`config.mk`:
```
export PLATFORM = asap7
export DESIGN_NAME = cla_serial_add_ctrl
export DESIGN_NICKNAME = d
export VERILOG_FILES = /design/src/rtl/cla_serial_add_ctrl.sv
export SDC_FILE = /design/constraint.sdc
export NUM_CORES = 1
export LEC_CHECK = 0
export ABC_AREA = 1
export BUFFER_PORTS_ARGS = -buffer_cell BUFx2_ASAP7_75t_R
export CAP_MARGIN = 25
export CELL_PAD_IN_SITES_DETAIL_PLACEMENT = 1
export CELL_PAD_IN_SITES_GLOBAL_PLACEMENT = 1
export CORE_MARGIN = 1.5
export CORE_UTILIZATION = 46
export CORNER = TC
export CTS_CLUSTER_DIAMETER = 20
export DETAILED_ROUTE_END_ITERATION = 12
export MAX_ROUTING_LAYER = M5
export PLACE_DENSITY = 0.87
export SYNTH_ARGS = -nofsm -noshare
export SYNTH_HDL_FRONTEND = slang
export SYNTH_SLANG_ARGS = --single-unit
```
`constraint.sdc`:
```
# times in ps, capacitances in fF
create_clock -name clk -period 470 [get_ports clk]
set_input_delay 70.5 -clock clk [delete_from_list [all_inputs] [get_ports clk]]
set_output_delay 70.5 -clock clk [all_outputs]
set_load 5 [all_outputs]
```
`src/rtl/cla_serial_add_ctrl.sv`:
```
// cla_serial_add_ctrl: nibble-serial add/subtract sequencer built around one 4-bit carry-lookahead slice
module cla_serial_add_ctrl #(
    parameter int WIDTH = 16
) (
    input  logic             clk,
    input  logic             rst_n,
    input  logic             start,
    input  logic             sub,
    input  logic [WIDTH-1:0] a,
    input  logic [WIDTH-1:0] b,
    input  logic             c_in,
    output logic             busy,
    output logic             done,
    output logic [WIDTH-1:0] sum,
    output logic             c_out,
    output logic             overflow
);
    localparam int N  = WIDTH / 4;
    localparam int IW = N > 1 ? $clog2(N) : 1;

    typedef enum logic [1:0] {IDLE, RUN, DONE} state_t;

    state_t          state, state_nx;
    logic [WIDTH-1:0] op_a, op_b;
    logic            carry;
    logic [IW-1:0]   idx;
    logic [3:0]      na, nb, g, p, nsum;
    logic [4:0]      c;
    logic            last, accept;

    assign accept = start && (state == IDLE || state == DONE);
    assign last   = idx == IW'(N - 1);
    assign busy   = state == RUN;
    assign done   = state == DONE;

    // Current nibble through the carry-lookahead equations
    always_comb begin
        na   = op_a[idx*4 +: 4];
        nb   = op_b[idx*4 +: 4];
        g    = na & nb;
        p    = na ^ nb;
        c[0] = carry;
        c[1] = g[0] | (p[0] & c[0]);
        c[2] = g[1] | (p[1] & g[0]) | (p[1] & p[0] & c[0]);
        c[3] = g[2] | (p[2] & g[1]) | (p[2] & p[1] & g[0]) | (p[2] & p[1] & p[0] & c[0]);
        c[4] = g[3] | (p[3] & g[2]) | (p[3] & p[2] & g[1]) | (p[3] & p[2] & p[1] & g[0])
             | (p[3] & p[2] & p[1] & p[0] & c[0]);
        nsum = p ^ c[3:0];
    end

    // State register
    always_ff @(posedge clk or negedge rst_n) begin
        if (!rst_n)
            state <= IDLE;
        else
            state <= state_nx;
    end

    // Next state: start only matters outside RUN
    always_comb begin
        state_nx = state;
        case (state)
            IDLE:    state_nx = start ? RUN : IDLE;
            RUN:     state_nx = last ? DONE : RUN;
            DONE:    state_nx = start ? RUN : IDLE;
            default: state_nx = IDLE;
        endcase
    end

    // Operand capture on accept, then one nibble per clock with the carry chained in a register
    always_ff @(posedge clk or negedge rst_n) begin
        if (!rst_n) begin
            op_a     <= '0;
            op_b     <= '0;
            carry    <= 1'b0;
            idx      <= '0;
            sum      <= '0;
            c_out    <= 1'b0;
            overflow <= 1'b0;
        end else if (accept) begin
            op_a     <= a;
            op_b     <= sub ? ~b : b;
            carry    <= sub | c_in;
            idx      <= '0;
            sum      <= '0;
            c_out    <= 1'b0;
            overflow <= 1'b0;
        end else if (state == RUN) begin
            sum[idx*4 +: 4] <= nsum;
            carry           <= c[4];
            idx             <= idx + 1'b1;
            if (last) begin
                c_out    <= c[4];
                overflow <= c[3] ^ c[4];
            end
        end
    end
endmodule

```
`asap7_excerpts/config.mk`:
```
# From asap7/config.mk (excerpt)
# A value set with ?= is a default, which the design's own settings replace.
export DONT_USE_CELLS          = *x1p*_ASAP7* *xp*_ASAP7*
export DONT_USE_CELLS          += SDF* ICG*
export MIN_ROUTING_LAYER       ?= M2
export MIN_CLK_ROUTING_LAYER   ?= M4
export MAX_ROUTING_LAYER       ?= M7
```
`asap7_excerpts/tech.lef`:
```
# From asap7/lef/asap7_tech_1x_201209.lef (excerpt)
LAYER M1
  TYPE ROUTING ;
  DIRECTION VERTICAL ;
  PITCH 0.036 ;
  WIDTH 0.018 ;
END M1
LAYER M2
  TYPE ROUTING ;
  DIRECTION HORIZONTAL ;
  WIDTH 0.018 ;
  PITCH 0.045 0.036 ;
END M2
LAYER M3
  TYPE ROUTING ;
  DIRECTION VERTICAL ;
  PITCH 0.036 ;
  WIDTH 0.018 ;
END M3
LAYER M4
  TYPE ROUTING ;
  DIRECTION HORIZONTAL ;
  PITCH 0.048 ;
  WIDTH 0.024 ;
END M4
LAYER M5
  TYPE ROUTING ;
  DIRECTION VERTICAL ;
  PITCH 0.048 ;
  WIDTH 0.024 ;
END M5
LAYER M6
  TYPE ROUTING ;
  DIRECTION HORIZONTAL ;
  PITCH 0.064 ;
  WIDTH 0.032 ;
END M6
LAYER M7
  TYPE ROUTING ;
  DIRECTION VERTICAL ;
  PITCH 0.064 ;
  WIDTH 0.032 ;
  TYPE ROUTING ;
  DIRECTION VERTICAL ;
END M7
# From asap7/lef/asap7sc7p5t_28_R_1x_220121a.lef (excerpt)
SITE asap7sc7p5t
  CLASS CORE ;
  SIZE 0.054 BY 0.270 ;
END asap7sc7p5t
```
`asap7_excerpts/setRC.tcl`:
```
# From asap7/setRC.tcl (excerpt)
# Resistance in kohm and capacitance in fF, per um of wire. Final timing uses extracted values instead.
set_layer_rc -layer M2 -resistance 4.62311E-02 -capacitance 1.84542E-01
set_layer_rc -layer M3 -resistance 3.63251E-02 -capacitance 1.53955E-01
set_layer_rc -layer M4 -resistance 2.03083E-02 -capacitance 1.89434E-01
set_layer_rc -layer M5 -resistance 1.93005E-02 -capacitance 1.71593E-01
set_layer_rc -layer M6 -resistance 1.18619E-02 -capacitance 1.76146E-01
set_layer_rc -layer M7 -resistance 1.25311E-02 -capacitance 1.47030E-01
set_wire_rc -signal -resistance 3.23151E-02 -capacitance 1.73323E-01
set_wire_rc -clock -resistance 5.13971E-02 -capacitance 1.44549E-01
```
`asap7_excerpts/cells.lib`:
```
/* Excerpt of the cell library that the flow read, with its values unchanged. Cells: for some kinds
   of gate, the type with the most instances after synthesis (run 1). Some cells of the worst setup
   path after layout (run 1) are included. Delay tables are given for some arcs of that path. Of an
   arc's conditions, only those that set its delay on the path are kept. All files have the units
   and conditions of the first. Other cells, attributes and tables are omitted. */
/* asap7/lib/NLDM/asap7sc7p5t_INVBUF_RVT_TT_nldm_220122.lib.gz */
library (asap7sc7p5t_INVBUF_RVT_TT_nldm_211120) {
  delay_model : table_lookup;
  capacitive_load_unit (1,ff);
  leakage_power_unit : "1pW";
  time_unit : "1ps";
  voltage_unit : "1V";
  nom_temperature : 25;
  nom_voltage : 0.7;
  operating_conditions (PVT_0P7V_25C) {
    process : 1;
    temperature : 25;
    voltage : 0.7;
  }
  cell (INVx1_ASAP7_75t_R) {
    area : 0.04374;
    leakage_power () {
      value : 51.1588;
    }
    pin (Y) {
      direction : output;
      function : "!A";
      max_capacitance : 46.08;
    }
    pin (A) {
      direction : input;
      capacitance : 0.619928;
    }
  }
}
/* asap7/lib/NLDM/asap7sc7p5t_OA_RVT_TT_nldm_211120.lib.gz */
library (asap7sc7p5t_OA_RVT_TT_nldm_211120) {
  lu_table_template (delay_template_7x7_x1) {
    variable_1 : input_net_transition;
    variable_2 : total_output_net_capacitance;
  }
  cell (OA211x2_ASAP7_75t_R) {
    area : 0.11664;
    pin (Y) {
      direction : output;
      function : "(A1 * B * C) + (A2 * B * C)";
      max_capacitance : 92.16;
      timing () {
        related_pin : "B";
        timing_sense : positive_unate;
        timing_type : combinational;
        when : "(A1 * A2 * C)";
        cell_fall (delay_template_7x7_x1) {
          index_1 ("5, 10, 20, 40, 80, 160, 320");
          index_2 ("1.44, 2.88, 5.76, 11.52, 23.04, 46.08, 92.16");
          values ( \
            "35.09, 39.0991, 45.5272, 56.2338, 75.6081, 113.393, 188.486", \
            "36.8354, 40.8781, 47.2683, 57.9714, 77.4708, 115.231, 190.341", \
            "40.1358, 44.159, 50.5925, 61.3056, 80.8182, 118.601, 193.693", \
            "47.7278, 51.6978, 58.1822, 68.9126, 88.4301, 126.244, 201.343", \
            "61.6576, 65.7377, 72.195, 82.9658, 102.491, 140.269, 215.308", \
            "82.877, 87.5061, 94.5731, 105.796, 125.486, 163.275, 238.28", \
            "113.474, 118.779, 126.622, 138.773, 158.961, 196.839, 271.905" \
          );
        }
      }
    }
    pin (A1) {
      direction : input;
      capacitance : 0.488092;
    }
    pin (A2) {
      direction : input;
      capacitance : 0.516908;
    }
    pin (B) {
      direction : input;
      capacitance : 0.393812;
    }
    pin (C) {
      direction : input;
      capacitance : 0.404454;
    }
  }
}
/* asap7/lib/NLDM/asap7sc7p5t_SEQ_RVT_TT_nldm_220123.lib */
library (asap7sc7p5t_SEQ_RVT_TT_nldm_220123) {
  lu_table_template (delay_template_7x7) {
    variable_1 : input_net_transition;
    variable_2 : total_output_net_capacitance;
  }
  cell (DFFASRHQNx1_ASAP7_75t_R) {
    area : 0.37908;
    leakage_power () {
      value : 288.555;
    }
    pin (QN) {
      direction : output;
      function : "IQN";
      max_capacitance : 46.08;
      timing () {
        related_pin : "CLK";
        timing_sense : non_unate;
        timing_type : rising_edge;
        cell_fall (delay_template_7x7) {
          index_1 ("5, 10, 20, 40, 80, 160, 320");
          index_2 ("0.72, 1.44, 2.88, 5.76, 11.52, 23.04, 46.08");
          values ( \
            "52.3163, 58.133, 67.2161, 80.6453, 102.26, 141.037, 216.121", \
            "54.0278, 59.8579, 68.9454, 82.3745, 103.994, 142.767, 217.848", \
            "57.3852, 63.2169, 72.3062, 85.7377, 107.359, 146.133, 221.215", \
            "63.0432, 68.8819, 77.9739, 91.4094, 113.046, 151.79, 226.828", \
            "71.2421, 77.1001, 86.1947, 99.6339, 121.274, 160.028, 235.072", \
            "82.509, 88.3227, 97.4044, 110.844, 132.466, 171.227, 246.26", \
            "97.6352, 103.419, 112.47, 125.896, 147.549, 186.348, 261.403" \
          );
        }
      }
    }
    pin (CLK) {
      direction : input;
      capacitance : 0.462899;
    }
    pin (D) {
      direction : input;
      capacitance : 0.561679;
    }
    pin (RESETN) {
      direction : input;
      capacitance : 0.73979;
    }
    pin (SETN) {
      direction : input;
      capacitance : 1.07945;
    }
    ff (IQN,IQNN) {
      clear : "!SETN";
      clocked_on : "CLK";
      next_state : "!D";
      preset : "!RESETN";
    }
  }
}
/* asap7/lib/NLDM/asap7sc7p5t_SIMPLE_RVT_TT_nldm_211120.lib.gz */
library (asap7sc7p5t_SIMPLE_RVT_TT_nldm_211120) {
  cell (NOR2x1_ASAP7_75t_R) {
    area : 0.08748;
    leakage_power () {
      value : 82.0628;
    }
    pin (Y) {
      direction : output;
      function : "(!A * !B)";
      max_capacitance : 46.08;
    }
    pin (A) {
      direction : input;
      capacitance : 1.00136;
    }
    pin (B) {
      direction : input;
      capacitance : 1.01718;
    }
  }
}
```
# Yosys cells after proc, flatten, opt, wreduce, memory -nomap -nowiden
# Index checks and enable logic that the tools add are counted.
[word_totals]
register_bits = 55
latch_bits = 0
ramBits = 0
rom_bits = 0
input_bits = 37
out_inout_bits = 20
memories = 0
[classes]
add_sub_neg = 2
n_mul = 0
div = 0
magnitude_cmp = 0
n_eq_ne = 3
shift = 4
muxes = 17
bitwise_logic = 32
n_reduce_logical = 7
[ops]
columns = ["op", "count"]
rows = [
  ["$mux W16", 3],
  ["$neg A4 Y34", 1],
  ["$shift A4 B34 Y16 const A", 1],
  ["$shiftx A4 B34 Y16", 1],
  ["$shiftx A16 B5 Y4", 2],
  ["$and A1 B1 Y1", 16],
  ["$bwmux W16", 1],
  ["$not A16 Y16", 1],
  ["$or A1 B1 Y1", 11],
  ["$mux W1", 9],
  ["$xor A4 B4 Y4", 2],
  ["$mux W2", 3],
  ["$and A4 B4 Y4", 1],
  ["$eq A2 B2 Y1 const B", 2],
  ["$pmux W2 S2", 1],
  ["$reduce_bool A2 Y1", 2],
  ["$add A2 B1 Y2 const B", 1],
  ["$eq A2 B1 Y1 const B", 1],
  ["$logic_not A2 Y1", 1],
  ["$reduce_and A2 Y1", 1],
  ["$reduce_or A2 Y1", 1],
  ["$logic_and A1 B1 Y1", 1],
  ["$logic_or A1 B1 Y1", 1],
  ["$xor A1 B1 Y1", 1],
]

# Longest topological paths before layout
# Gate-level depths: netlist (run 1).
[logic_depth]
depth_word = 11
mapped_depth = 13

# Worst setup path after synthesis (run 1)
# OpenSTA, ideal clock, no wires.
[synth_timing]
kind = "register to register"
from = "register idx[1]"
to = "register sum[11]"
setup_time_ps = 23.5
arrival_ps = 400.4
required_time_ps = 446.5
slack_ps = 46.1
stages_incl_launch_ff = 13
synth_period_minus_slack_ps = 423.9
cell_sequence = "DFFASRHQNx1 -> INVx3 -> BUFx2 -> NAND2x1 -> OA22x2 -> OA211x2 -> FAx1 -> INVx1 -> AOI21x1 -> NAND2x1 -> OAI21x1 -> XOR2x2 -> OAI21x1"
[synth_between]
elab_chain_len = 11
word_cells_on_any_way = 26
cone_classes = "1 x add/sub; 4 x shift; 3 x mux; 18 x bitwise"
[synth_rtl]
columns = ["item", "line", "rtl"]
rows = [
  ["from (decl)", "26", "logic [IW-1:0] idx;"],
  ["from (signal assigned)", "91", "idx <= idx + 1'b1;"],
  ["$shiftx A16 B5 Y4 (on tied branches)", "38, 39", ""],
  ["$xor A4 B4 Y4 or $and A4 B4 Y4 (tied branches)", "41, 40", ""],
  ["$and A1 B1 Y1", "45", "c[3] = g[2] | (p[2] & g[1]) | (p[2] & p[1] & g[0]) | (p[2] & p[1] & p[0] & c[0]);"],
  ["$or A1 B1 Y1 or $and A1 B1 Y1 (tied branches) (2 in series)", "45", ""],
  ["$or A1 B1 Y1", "45", ""],
  ["$xor A4 B4 Y4", "48", "nsum = p ^ c[3:0];"],
  ["$shiftx A4 B34 Y16", "89", "sum[idx*4 +: 4] <= nsum;"],
  ["$bwmux W16 *", "89", ""],
  ["$mux W16 *", "88", "end else if (state == RUN) begin"],
  ["$mux W16 *", "80", "end else if (accept) begin"],
  ["to (signal, indexed assignment)", "89", ""],
  ["to (decl)", "14", "output logic [WIDTH-1:0] sum,"],
]
# Every way passes the cells marked *; elsewhere a longest branch is shown, timed or not. The select of a mux whose other input is x is not followed.
# A chain may end at the register's enable or synchronous reset.

# Final worst setup path (run 1)
[layout_timing]
from = "register idx[0]"
to = "register sum[1]"
# The elaborated chain is that of the path after synthesis.

# Use of the excerpt's cells after synthesis (run 1)
[synth_cells_by_type]
columns = ["cell", "count", "area_um2"]
rows = [
  ["NOR2x1", 58, 5.074],
  ["INVx1", 56, 2.449],
  ["DFFASRHQNx1", 55, 20.849],
  ["OA211x2", 2, 0.233],
  ["other types (25)", 193, 21.491],
  ["all cells", 364, 50.097],
]

# Cell delays on the worst setup path of the routed design (run 1)
# With extracted wires. A load is pins plus wire; the timer also models wire resistance, so a delay can differ from the table's value at that load.
[layout_path_start]
kind = "register to register"
launch_clk_at_ps = 59.9
[layout_arcs]
columns = ["cell", "arc", "edges", "input_wire_delay_ps", "input_slew_ps", "load_fF", "arc_delay_ps"]
rows = [
  ["DFFASRHQNx1", "CLK->QN", "rise->fall", 0.0, 49.7, 8.83, 104.7],
  ["INVx8", "A->Y", "fall->rise", 0.3, 79.4, 18.82, 31.6],
  ["NAND2x1", "A->Y", "rise->fall", 1.2, 48.2, 5.32, 30.5],
  ["OA22x2", "A1->Y", "fall->fall", 0.5, 41.7, 0.59, 31.3],
  ["OA211x2", "B->Y", "fall->fall", 0.1, 9.4, 2.56, 39.6],
  ["FAx1", "B->CON", "fall->rise", 0.3, 19.5, 2.09, 36.0],
  ["INVx1", "A->Y", "rise->fall", 0.1, 57.7, 2.95, 28.6],
  ["FAx1", "CI->SN", "fall->rise", 0.3, 33.2, 2.87, 81.0],
  ["AO32x1", "A1->Y", "rise->rise", 0.4, 91.0, 0.73, 40.0],
]
[layout_capture]
arrival_ps = 486.5
required_time_ps = 511.8
slack_ps = 25.4

==> Flow_metrics.wiki, run 1 <==
{| class="wikitable"
! Metric !! Value
|-
| Status || completed
|-
| Summed instance area of the synthesized netlist || 50.1 µm²
|-
| Final weighted congestion in routability-driven placement || 0.581
|-
| CP max stage cell || DFFASRHQNx1_ASAP7_75t_R
|-
| Number of DRC markers after the initial detailed-route iteration || 57
|-
| Fraction of layout instances using a drive strength above 1 || 0.238
|-
| Total power after layout || 935 µW
|-
| Full die area || 180 µm²
|-
| Total power divided by cell area || 16,100 nW/µm²
|-
| Critical Path Fanout Max || 16
|-
| Vias after detailed routing || 3,339
|-
| Largest clock skew in the final design || 6.99 ps
|-
| Average wire per cell in the routed design || 1.77 µm
|-
| Starting density of the core || 0.469
|-
| Chip height || 13.4 µm
|-
| Clock latency on the worst-skew pair || 60 ps
|-
| Clock slew seen by the registers of the worst setup and hold paths || 50 ps
|-
| Number of hold-repair buffers added at the cts stage || 0
|-
| Total grt overflow || 0
|-
| Layout net count || 508
|-
| Worst-case reg-to-reg path depth || 8
|-
| Clock tree buffer depth || 2
|-
| Worst Hold Launch || a[13]
|-
| Slew @ Worst Pin || 244 ps
|-
| Final period utilization || 0.946
|-
| Kind of end point of the critical path || flip-flop
|-
| Synth Instances || 364
|-
| Hold worst-path end || op_a[13]$_DFFE_PN0P_
|-
| Detailed-routed wire length on M4 || 54 µm
|-
| Dpl hpwl || 780 µm
|-
| Final antenna diode count || 0
|-
| Worst Path Required || 512 ps
|-
| Average cell area after synthesis || 0.138 µm²
|-
| Overall global routing resource usage || 0.0893
|-
| PostCTS Resize Cnt || 0
|-
| Leading cell types in the layout, fill and taps excluded || 62 x BUFx2_ASAP7_75t_R, 58 x NOR2x1_ASAP7_75t_R, 56 x INVx1_ASAP7_75t_R, 55 x DFFASRHQNx1_ASAP7_75t_R, 55 x TIEHIx1_ASAP7_75t_R
|-
| Final WL || 964 µm
|-
| Slack of the worst reg-to-reg path || 25 ps
|-
| Top-level I/O count || 57
|-
| Most common library cell in the layout ignoring fill and taps || BUFx2_ASAP7_75t_R
|-
| Maximum clock rate || 2.25 GHz
|-
| Standard cell core area || 107 µm²
|-
| Leakage Power || 0.0353 µW
|-
| Largest voltage drop on the vdd net || 5.37 mV
|-
| Layout overhead on the synthesized area || 15.9%
|-
| Slew Limit Fails || 0
|-
| Critical path buffers and inverters || 2
|-
| Setup violators final || 0
|-
| Post-route DRC violation count || 0
|-
| Deepest level of the CTS H-tree || 2
|-
| Type of the worst setup path || reg -> reg
|-
| Hold violation total from the final report || 0
|-
| Global-route wire length before repair || 1640 µm
|-
| Reg-to-reg startpoint || idx[0]$_DFFE_PN0P_
|-
| CP most frequent cell || FAx1_ASAP7_75t_R
|-
| Total routed wire length on the M2 layer || 369 µm
|-
| Number of cells on the worst hold path || 2
|-
| Clock tree from TritonCTS || built
|-
| Cell at the root of the clock tree || BUFx2_ASAP7_75t_R
|-
| Maximum number of pins on one net before global-route repair || 56
|-
| WL M3 || 498 µm
|-
| Number of max-cap violations || 0
|-
| Syn. warnings || 1
|-
| Endpoint of the lowest-slack register-to-register path || sum[1]$_DFFE_PN0P_
|-
| Number of antenna-violating nets in the routed design || 0
|-
| Horizontal extent of the die || 13.4 µm
|-
| Number of buffer cells added on primary ports || 56
|-
| Launching element type of the critical path || flip-flop
|-
| Vias per std cell || 6.12
|-
| Netlist cell types || 29
|-
| Share of the yosys chip area belonging to registers || 0.416
|-
| Post CTS Setup Buffer Count || 0
|-
| CTS Sinks || 55
|-
| Standard-cell rows || 38
|-
| Setup repair after global routing missed its margin || no
|-
| Type of the most critical hold path || in -> reg
|-
| Arrival time at the worst endpoint || 486 ps
|-
| Number of synthesized register bits || 55
|-
| CP delay by family, top || adder cells
|-
| Final Critical Period || 445 ps
|-
| Stage delay of the slowest cell on the critical path || 105 ps
|-
| CP Cell Sequence || INVx8 -> NAND2x1 -> OA22x2 -> OA211x2 -> FAx1 -> INVx1 -> FAx1 -> AO32x1
|-
| Number of buffers created by CTS || 5
|-
| Via count of the first global-routing pass || 3,456
|-
| Worst slew margin || 0.237
|-
| Number of optimization iterations in the first detailed-route pass || 3
|-
| Fin Setup TNS || 0 ps
|}
-- cell families (layout without fill, tap and decap cells) --
group	Yosys count	in the layout	share of synthesized area
AOI/OAI and AO/OA	93	93	0.198
adders and majority gates	2	2	0.00815
and+or+nand+nor	116	116	0.218
DFF	55	55	0.416
other	1	55	0.000873
buffers and inverters	76	128	0.0911
xor gates and xnor gates	21	21	0.0672
-- per-stage QoR --
stage	utilization	instance area [µm²]	setup WS [ps]	hold WS [ps]	cells
6_report	0.543	58.1	25.4	20.4	546
5_1_grt	0.543	58.1	13.5	15.2	546
4_1_cts	0.543	58.1	29.0	18.8	546
3_5_place_dp	0.536	57.3	36.9	68.1	538
3_3_place_gp	0.536	57.3	54.1	67.6	538
2_1_floorplan	-	52.5	46.1	49.3	418
-- worst reg2reg max path: stages, from the launching register on --
cell and delay [ps]:
DFFASRHQNx1_ASAP7_75t_R 105, INVx8_ASAP7_75t_R 32, NAND2x1_ASAP7_75t_R 32, OA22x2_ASAP7_75t_R 32
OA211x2_ASAP7_75t_R 40, FAx1_ASAP7_75t_R 36, INVx1_ASAP7_75t_R 29, FAx1_ASAP7_75t_R 81
AO32x1_ASAP7_75t_R 40
-- where the power goes --
group | leakage, µW | internal, µW | switching [µW]
clock | 0.000819 | 23.0 | 43.5
combinational | 0.0254 | 224 | 380
sequential | 0.00907 | 213 | 51.9
-- sequential cells by signal (all words and copies together) (netlist names) --
register,cells
op_a,16
overflow,1
idx,2
c_out,1
op_b,16
carry,1
state,2
sum,16
-- cells in the mapped netlist --
master | number | area, µm²
AND2x2_ASAP7_75t_R | 2 | 0.175
AND3x1_ASAP7_75t_R | 8 | 0.700
AO21x1_ASAP7_75t_R | 35 | 3.06
AO22x1_ASAP7_75t_R | 4 | 0.525
AO32x1_ASAP7_75t_R | 9 | 1.05
AOI21x1_ASAP7_75t_R | 16 | 1.87
BUFx12f_ASAP7_75t_R | 3 | 0.787
BUFx2_ASAP7_75t_R | 11 | 0.802
BUFx3_ASAP7_75t_R | 2 | 0.175
DFFASRHQNx1_ASAP7_75t_R | 55 | 20.8
FAx1_ASAP7_75t_R | 2 | 0.408
INVx1_ASAP7_75t_R | 56 | 2.45
INVx2_ASAP7_75t_R | 1 | 0.0583
INVx3_ASAP7_75t_R | 2 | 0.146
INVx8_ASAP7_75t_R | 1 | 0.146
NAND2x1_ASAP7_75t_R | 32 | 2.80
NAND2x2_ASAP7_75t_R | 3 | 0.437
NAND3x1_ASAP7_75t_R | 1 | 0.160
NOR2x1_ASAP7_75t_R | 58 | 5.07
NOR2x2_ASAP7_75t_R | 8 | 1.17
NOR3x1_ASAP7_75t_R | 1 | 0.160
OA211x2_ASAP7_75t_R | 2 | 0.233
OA21x2_ASAP7_75t_R | 1 | 0.102
OA22x2_ASAP7_75t_R | 2 | 0.292
OAI21x1_ASAP7_75t_R | 24 | 2.80
OR2x2_ASAP7_75t_R | 1 | 0.0875
OR3x1_ASAP7_75t_R | 2 | 0.175
TIEHIx1_ASAP7_75t_R | 1 | 0.0437
XOR2x2_ASAP7_75t_R | 21 | 3.37
-- per-layer routing --
metal | share of wire | vias to the layer above | global-route usage
M6 | 0 | 0 | -
M4 | 0.056 | 41 | 0.0149
M5 | 0.044 | 0 | 0.0217
M7 | 0 | - | -
M2 | 0.38 | 1835 | 0.150
M1 | - | 1296 | -
M3 | 0.52 | 167 | 0.146
-- final cells by class --
class,count,area [µm²]
clock buffer,7,0.642
clock inverter,1,0.0875
fill,778,48.9
inverter,60,2.80
multi-input combinational,232,24.6
sequential,55,20.8
tap,76,2.22
tie,55,2.41
timing repair buffer,60,4.43
-- how the worst max path moves through the flow --
stage,start,end,slack [ps],depth (start not counted)
6_report,idx[0]$_DFFE_PN0P_,sum[1]$_DFFE_PN0P_,25,8
3_5_place_dp,idx[0]$_DFFE_PN0P_,sum[13]$_DFFE_PN0P_,37,8
2_1_floorplan,idx[1]$_DFFE_PN0P_,sum[11]$_DFFE_PN0P_,46,12
5_1_grt,idx[0]$_DFFE_PN0P_,sum[13]$_DFFE_PN0P_,13,8
4_1_cts,idx[0]$_DFFE_PN0P_,sum[1]$_DFFE_PN0P_,29,8
3_3_place_gp,idx[0]$_DFFE_PN0P_,sum[13]$_DFFE_PN0P_,54,8
No activity file was read; power rests on OpenSTA's default activity.
==> run 2: changes to the inputs <==
--- a/config.mk
+++ b/config.mk
@@ -5,7 +5,6 @@
 export SDC_FILE = /design/constraint.sdc
 export NUM_CORES = 1
 export LEC_CHECK = 0
-export ABC_AREA = 1
 export BUFFER_PORTS_ARGS = -buffer_cell BUFx2_ASAP7_75t_R
 export CAP_MARGIN = 25
 export CELL_PAD_IN_SITES_DETAIL_PLACEMENT = 1
==> run 2 against run 1 <==
  * Clock power hardly changed
  * Die area down 8.6%
  * Clock skew shrank 0.27 ps
  * Final area down 10%
  * Register-to-register slack better by 27 ps
  * Critical path depth unchanged
  * Setup slack improved by 27 ps
  * Clock-buffer cell count decreased by 1
  * Highest routed layer unchanged
==> Flow_metrics.wiki, run 2 <==
{| class="wikitable"
! Metric !! Value
|-
| Clock tree from TritonCTS || built
|-
| Cell at the root of the clock tree || BUFx2_ASAP7_75t_R
|-
| Synth Instances || 313 (-14%)
|-
| CTS Sinks || 55 (unchanged)
|-
| Netlist cell types || 25 (-14%)
|-
| Number of DRC markers after the initial detailed-route iteration || 107 (+88%)
|-
| Launching element type of the critical path || flip-flop
|-
| Most common library cell in the layout ignoring fill and taps || BUFx2_ASAP7_75t_R
|-
| Commonest register cell after synthesis || DFFASRHQNx1_ASAP7_75t_R
|-
| Layout overhead on the synthesized area || 16.9%
|-
| Via count of the first global-routing pass || 2,916 (-16%)
|-
| Clock latency on the worst-skew pair || 61 ps (about the same)
|-
| Fin Setup TNS || 0 ps (unchanged)
|-
| Number of synthesized register bits || 55 (unchanged)
|-
| Clock tree buffer depth || 2 (unchanged)
|-
| Vias after detailed routing || 2,991 (-10%)
|-
| Largest voltage drop on the vdd net || 5.77 mV (+7.4%)
|-
| Clock power share || 0.077 (+0.006)
|-
| Sequential share of power || 0.321 (+0.038)
|-
| Global-route wire length before repair || 1390 µm (-15%)
|-
| Full die area || 165 µm² (-8.6%)
|-
| Fraction of layout instances using a drive strength above 1 || 0.341 (+0.103)
|-
| Final period utilization || 0.888 (-0.0582)
|-
| Post CTS Setup Buffer Count || 0 (unchanged)
|-
| Type of the most critical hold path || in -> reg
|-
| Summed instance area of the synthesized netlist || 44.6 µm² (-11%)
|-
| Number of buffers created by CTS || 5 (unchanged)
|-
| Horizontal extent of the die || 12.8 µm (-4.4%)
|-
| Final WL || 867 µm (-10%)
|-
| Slew Limit Fails || 0 (unchanged)
|-
| Slack of the worst reg-to-reg path || 53 ps (+27 ps)
|-
| Count of placed standard cells in the final layout, fillers left out || 485 (-11%)
|-
| Cells taking the most area after synthesis || DFFASRHQNx1_ASAP7_75t_R 47%, NAND2x1_ASAP7_75t_R 8.0%, OA21x2_ASAP7_75t_R 5.7%
|-
| Standard-cell rows || 36 (-5.3%)
|-
| Combinational power share || 0.602 (-0.043)
|-
| Layout net count || 451 (-11%)
|-
| Total power divided by cell area || 16,600 nW/µm² (+3.3%)
|-
| Top-level I/O count || 57 (unchanged)
|-
| Leakage Power || 0.0317 µW (-10%)
|-
| Final antenna diode count || 0 (unchanged)
|-
| Type of the worst setup path || reg -> reg
|-
| Average cell area after synthesis || 0.142 µm² (+3.5%)
|-
| Number of optimization iterations in the first detailed-route pass || 4 (+1)
|-
| Final Critical Period || 417 ps (-27.3 ps)
|-
| Share of the yosys chip area belonging to registers || 0.468 (+0.0516)
|-
| Average wire per cell in the routed design || 1.79 µm (+1.2%)
|-
| Maximum number of pins on one net before global-route repair || 56 (unchanged)
|-
| Portion of synthesized cell area occupied by the leading cell type || 0.468 (+0.0516)
|-
| Switching power summed over all nets || 373 µW (-21%)
|-
| Setup violators final || 0 (unchanged)
|-
| Syn. warnings || 1 (unchanged)
|-
| Synth top cells by count || 55 x DFFASRHQNx1_ASAP7_75t_R, 46 x INVx1_ASAP7_75t_R, 41 x NAND2x1_ASAP7_75t_R
|-
| Vias per std cell || 6.17 (+0.84%)
|-
| Internal power of the cells || 493 µW (+7.3%)
|-
| PostCTS Resize Cnt || 0 (unchanged)
|-
| Largest clock skew in the final design || 6.72 ps (-0.269 ps)
|-
| Total grt overflow || 0 (unchanged)
|-
| Worst Path Required || 516 ps (+4 ps)
|-
| Status || completed
|-
| Worst slew margin || 0.244 (+0.00704)
|-
| Slew @ Worst Pin || 242 ps (-2.25 ps)
|-
| Maximum clock rate || 2.40 GHz (+6.6%)
|-
| Standard cell core area || 95.5 µm² (-11%)
|-
| Arrival time at the worst endpoint || 463 ps (-24 ps)
|-
| Number of hold-repair buffers added at the cts stage || 0 (unchanged)
|-
| Hold violation total from the final report || 0 (unchanged)
|-
| Overall global routing resource usage || 0.0836 (-0.00569)
|-
| Post-synth top area cell || DFFASRHQNx1_ASAP7_75t_R
|-
| Net switching share of the total power || 0.431 (-0.0774)
|-
| Final weighted congestion in routability-driven placement || 0.609 (+4.8%)
|-
| Most repeated cell in the gate-level netlist after synthesis || DFFASRHQNx1_ASAP7_75t_R
|-
| Number of antenna-violating nets in the routed design || 0 (unchanged)
|-
| Largest registers ranked by flip-flop count || op_a x16, op_b x16, sum x16
|-
| Share of synthesized registers carrying an async set or reset || 1.00 (unchanged)
|-
| Critical Path Fanout Max || 20 (+4)
|-
| Dpl hpwl || 680 µm (-13%)
|-
| Kind of end point of the critical path || flip-flop
|-
| Number of buffer cells added on primary ports || 56 (unchanged)
|-
| Setup repair after global routing missed its margin || no
|-
| Chip height || 12.8 µm (-4.4%)
|-
| Number of cells in the design after placement || 477 (-11%)
|-
| Deepest level of the CTS H-tree || 2 (unchanged)
|-
| Starting density of the core || 0.467 (-0.00193)
|-
| Number of max-cap violations || 0 (unchanged)
|-
| Clock slew seen by the registers of the worst setup and hold paths || 50 ps (about the same)
|-
| Post-route DRC violation count || 0 (unchanged)
|-
| Leading cell types in the layout, fill and taps excluded || 61 x BUFx2_ASAP7_75t_R, 55 x DFFASRHQNx1_ASAP7_75t_R, 55 x TIEHIx1_ASAP7_75t_R, 46 x INVx1_ASAP7_75t_R, 41 x NAND2x1_ASAP7_75t_R
|}
[run 2: changes by cell type after synthesis, sizes merged, moves of 11 or more]
cell   change
NOR2      -50
OA21      +24
OAI21     -24
OA211     +19
AOI21     -16
INV       -13
XOR2      -12
XNOR2     +11
[run 2: cell type report]
| class | count | area [µm²] |
|---|---|---|
| clock buffers | 6 | 0.569 |
| clock inverters | 2 | 0.175 |
| fillers | 689 | 43.4 |
| inverters | 47 | 2.07 |
| multi-input cells | 190 | 19.7 |
| flip-flops and latches | 55 | 20.8 |
| well taps | 72 | 2.10 |
| tie cells | 55 | 2.41 |
| repair buffers | 58 | 4.26 |
[run 2: layer usage]
layer | global-route usage | up-vias | wire length (µm)
M1 | - | 1149 | -
M2 | 0.144 | 1639 | 327
M3 | 0.129 | 173 | 430
M4 | 0.0205 | 30 | 77
M5 | 0.0200 | 0 | 31
M6 | - | 0 | 0
M7 | - | - | 0
[run 2: through the flow]
step	util	cell area (µm²)	hold WS [ps]	total power, µW	setup WS [ps]
after floorplan	-	46.9	49.3	742	74.0
after global placement	0.538	51.4	69.9	799	71.4
after detailed placement	0.538	51.4	70.1	807	66.7
after CTS	0.546	52.1	19.9	870	56.3
after global routing	0.546	52.1	16.9	900	38.0
final	0.546	52.1	20.1	867	52.7
[run 2: cell families (layout without fill, tap and decap cells)]
logic type      count (synthesis)  after routing  share of synthesized area
xor+xnor                       20             20                     0.0723
buf+inv                        67            113                     0.0893
other cells                     1             55                   0.000981
flops                          55             55                      0.468
compound gates                 82             82                      0.190
fa+ha+maj                       3              3                     0.0121
simple gates                   85             85                      0.167
[run 2: worst max-delay path, stage by stage, from the launching register on]
cell and delay (ps):
DFFASRHQNx1_ASAP7_75t_R 123, BUFx3_ASAP7_75t_R 59, NAND2x1_ASAP7_75t_R 14, OA211x2_ASAP7_75t_R 40, OA22x2_ASAP7_75t_R 33, OR3x1_ASAP7_75t_R 29, OA211x2_ASAP7_75t_R 44, XNOR2x1_ASAP7_75t_R 27
OA21x2_ASAP7_75t_R 29
[run 2: worst paths after layout]
kind                            cells past startpoint              endpoint                  from
worst min-delay path                                2   op_a[2]$_DFFE_PN0P_                  a[2]
min in group asynchronous                           1    sum[4]$_DFFE_PN0P_                 rst_n
worst min register to register                      2  op_a[13]$_DFFE_PN0P_  op_a[13]$_DFFE_PN0P_
max in group asynchronous                           1  op_a[10]$_DFFE_PN0P_                 rst_n
worst max-delay path                                8   sum[11]$_DFFE_PN0P_    idx[1]$_DFFE_PN0P_
worst max register to register                      8   sum[11]$_DFFE_PN0P_    idx[1]$_DFFE_PN0P_
[run 2: power groups by stage]
stage | logic, µW | registers [µW] | clock network, µW
finish | 522 | 278 | 66.8
global route | 547 | 283 | 70.2
CTS | 524 | 279 | 67.3
detailed placement | 522 | 284 | 0
global placement | 516 | 283 | 0
floorplan | 477 | 265 | 0
==> run 3: changes to the inputs <==
==> constraint.sdc (replaced) <==
# times in ps, capacitances in fF
create_clock -name clk -period 470 [get_ports clk]
set_input_delay 23.5 -clock clk [delete_from_list [all_inputs] [get_ports clk]]
set_output_delay 23.5 -clock clk [all_outputs]
set_load 5 [all_outputs]
==> run 3 against run 2 <==
  * Worst hold slack worse by 17 ps
  * Non-clock buffer count rose by 44
  * Sequential share of layout area fell by 2.3 points
  * Routed wire length increased by 7.0%
  * Combinational power increased by 1%
  * First-iteration DRC count fell by 13%
  * Clock power barely moved
  * Sequential power about the same
  * Power is 0.78% higher
  * Global-route usage rose by 0.62 points
  * Critical path depth unchanged
  * Final cell count grew 9.1%
==> Flow_metrics.wiki, run 3 (synthesis gave the netlist of run 2 again) <==
{| class="wikitable"
! Metric !! Value
|-
| Most common library cell in the layout ignoring fill and taps || BUFx2_ASAP7_75t_R
|-
| Final antenna diode count || 0 (unchanged)
|-
| Clock tree from TritonCTS || built
|-
| Total routed wire length on the M2 layer || 344 µm (+5.2%)
|-
| Clock slew seen by the registers of the worst setup and hold paths || 49 ps (about the same)
|-
| Layout net count || 495 (+9.8%)
|-
| Final weighted congestion in routability-driven placement || 0.609 (unchanged)
|-
| Standard-cell rows || 36 (unchanged)
|-
| Maximum clock rate || 2.40 GHz (+0.23%)
|-
| Arrival time at the worst endpoint || 462 ps (about the same)
|-
| DP Area || 51.4 µm² (unchanged)
|-
| CTS Sinks || 55 (unchanged)
|-
| Detailed-routed wire length on M4 || 74 µm (-3.9%)
|-
| Top-level I/O count || 57 (unchanged)
|-
| Deepest level of the CTS H-tree || 2 (unchanged)
|-
| Status || completed
|-
| Internal power of the cells || 499 µW (+1.0%)
|-
| Critical Path Fanout Max || 20 (unchanged)
|-
| Full die area || 165 µm² (unchanged)
|-
| Clock tree buffer depth || 2 (unchanged)
|-
| Combinational power share || 0.605 (+0.003)
|-
| Starting density of the core || 0.467 (unchanged)
|-
| Type of the worst setup path || reg -> reg
|-
| Instance count on the critical path || 8 (unchanged)
|-
| Number of antenna-violating nets in the routed design || 0 (unchanged)
|-
| Kind of end point of the critical path || flip-flop
|-
| Launching element type of the critical path || flip-flop
|-
| Switching power summed over all nets || 375 µW (+0.46%)
|-
| Post-route DRC violation count || 0 (unchanged)
|-
| Final Critical Period || 416 ps (-0.957 ps)
|-
| Total power divided by cell area || 15,800 nW/µm² (-5.1%)
|-
| Slew @ Worst Pin || 232 ps (-9.77 ps)
|-
| Vias after detailed routing || 3,190 (+6.7%)
|-
| Type of the most critical hold path || in -> async
|-
| Number of optimization iterations in the first detailed-route pass || 4 (unchanged)
|-
| Maximum number of pins on one net before global-route repair || 56 (unchanged)
|-
| Layout overhead on the synthesized area || 24.1%
|-
| CP Cell Sequence || BUFx3 -> NAND2x1 -> OA211x2 -> OA22x2 -> OR3x1 -> OA211x2 -> XNOR2x1 -> OA21x2
|-
| Leakage Power || 0.0348 µW (+9.7%)
|-
| Net switching share of the total power || 0.429 (-0.00138)
|-
| Fin Setup TNS || 0 ps (unchanged)
|-
| Slew Limit Fails || 0 (unchanged)
|-
| Number of DRC markers after the initial detailed-route iteration || 93 (-13%)
|-
| Horizontal extent of the die || 12.8 µm (unchanged)
|-
| Fraction of layout instances using a drive strength above 1 || 0.405 (+0.0634)
|-
| Final WL || 928 µm (+7.0%)
|-
| Sequential share of power || 0.319 (-0.002)
|-
| Setup violators final || 0 (unchanged)
|-
| CP most frequent cell || OA211x2_ASAP7_75t_R
|-
| Clock power share || 0.076 (about the same)
|-
| Leading cell types in the layout, fill and taps excluded || 105 x BUFx2_ASAP7_75t_R, 55 x DFFASRHQNx1_ASAP7_75t_R, 55 x TIEHIx1_ASAP7_75t_R, 46 x INVx1_ASAP7_75t_R, 41 x NAND2x1_ASAP7_75t_R
|-
| PostCTS Resize Cnt || 0 (unchanged)
|-
| Number of max-cap violations || 0 (unchanged)
|-
| Chip height || 12.8 µm (unchanged)
|-
| Average wire per cell in the routed design || 1.75 µm (-1.9%)
|-
| Finished layout cell area || 55.3 µm² (+6.2%)
|-
| Final period utilization || 0.886 (-0.00204)
|-
| Via count of the first global-routing pass || 3,115 (+6.8%)
|-
| Stage delay of the slowest cell on the critical path || 123 ps (about the same)
|-
| Global-route wire length before repair || 1490 µm (+7.1%)
|-
| Critical path buffers and inverters || 1 (unchanged)
|-
| Worst slew margin || 0.275 (+0.0305)
|-
| Worst Path Required || 515 ps (about the same)
|-
| Multi-input combinational cell area || 19.7 µm² (unchanged)
|-
| Largest clock skew in the final design || 7.10 ps (+0.380 ps)
|-
| Largest voltage drop on the vdd net || 5.75 mV (-0.28%)
|-
| Standard cell core area || 95.5 µm² (unchanged)
|-
| Fill cell total of the finished layout || 716 (+3.9%)
|-
| Vias per std cell || 6.03 (-2.2%)
|-
| Number of buffer cells added on primary ports || 56 (unchanged)
|-
| Sequential cell area in the final layout || 20.8 µm² (unchanged)
|-
| Worst-case reg-to-reg path depth || 8 (unchanged)
|-
| Setup repair after global routing missed its margin || no
|-
| CP delay by family, top || compound AO/OA/AOI/OAI gates
|-
| Dpl hpwl || 680 µm (unchanged)
|-
| Clock latency on the worst-skew pair || 61 ps (about the same)
|-
| Overall global routing resource usage || 0.0898 (+0.00622)
|-
| WL M3 || 477 µm (+11%)
|-
| CP max stage cell || DFFASRHQNx1_ASAP7_75t_R
|-
| Number of buffers created by CTS || 5 (unchanged)
|-
| Total grt overflow || 0 (unchanged)
|-
| Hold violation total from the final report || 0 (unchanged)
|-
| Cell at the root of the clock tree || BUFx2_ASAP7_75t_R
|-
| Largest registers ranked by flip-flop count || op_a x16, op_b x16, sum x16
|}
==> run 3: what timing repair did <==
item	in CTS	in global routing
endpoints found under the hold margin	31	3
setup buffers	0	0
hold buffers	42	2
==> run 3: final timing paths <==
check | end | from | slack (ps)
hold / removal | sum[4]$_DFFE_PN0P_ | rst_n | 3
setup / recovery | sum[11]$_DFFE_PN0P_ | idx[1]$_DFFE_PN0P_ | 54
max in group asynchronous | op_a[10]$_DFFE_PN0P_ | rst_n | 419
min in group clk | carry$_DFFE_PN0P_ | c_in | 5
setup reg to reg | sum[11]$_DFFE_PN0P_ | idx[1]$_DFFE_PN0P_ | 54
hold reg to reg | op_a[13]$_DFFE_PN0P_ | op_a[13]$_DFFE_PN0P_ | 68
==> run 3: stage by stage <==
step / total power (µW) / std cells / hold WS [ps] / setup WS, ps / util
after floorplan: 742 / 367 / 2.34 / 74.0 / -
after global placement: 799 / 477 / 48.2 / 71.4 / 0.538
after detailed placement: 807 / 477 / 48.5 / 66.7 / 0.538
after CTS: 876 / 527 / 0.0803 / 56.3 / 0.578
after global routing: 908 / 529 / 2.42 / 37.5 / 0.579
final: 874 / 529 / 3.28 / 53.7 / 0.579
==> run 3: per-layer routing <==
layer  share of wire  global-route usage
M7                 0                   -
M6                 0                   -
M5             0.033              0.0195
M4             0.080              0.0233
M3              0.51               0.146
M2              0.37               0.146
==> run 3: cell type report <==
class                           instances  area share
Clock buffer                            6      0.0103
Clock inverter                          2     0.00316
Inverter                               47      0.0374
Multi-Input combinational cell        190       0.356
Sequential cell                        55       0.377
Tap cell                               72      0.0379
Tie cell                               55      0.0435
Timing Repair Buffer                  102       0.135
==> run 3: power groups by stage <==
stage | clock [µW] | sequential (µW) | combinational [µW]
floorplan | 0 | 265 | 477
global placement | 0 | 283 | 516
detailed placement | 0 | 284 | 522
CTS | 67.3 | 279 | 530
global route | 70.6 | 283 | 554
finish | 66.6 | 278 | 529
==> run 3: worst reg2reg max path: cells and delay by family (launching register included) <==
| kind | cells | stage delay [ps] |
|---|---|---|
| AO/OA/AOI/OAI | 4 | 146 |
| XOR/XNOR | 1 | 27 |
| flip-flops | 1 | 123 |
| buffers and inverters | 1 | 61 |
| AND/OR/NAND/NOR | 2 | 46 |
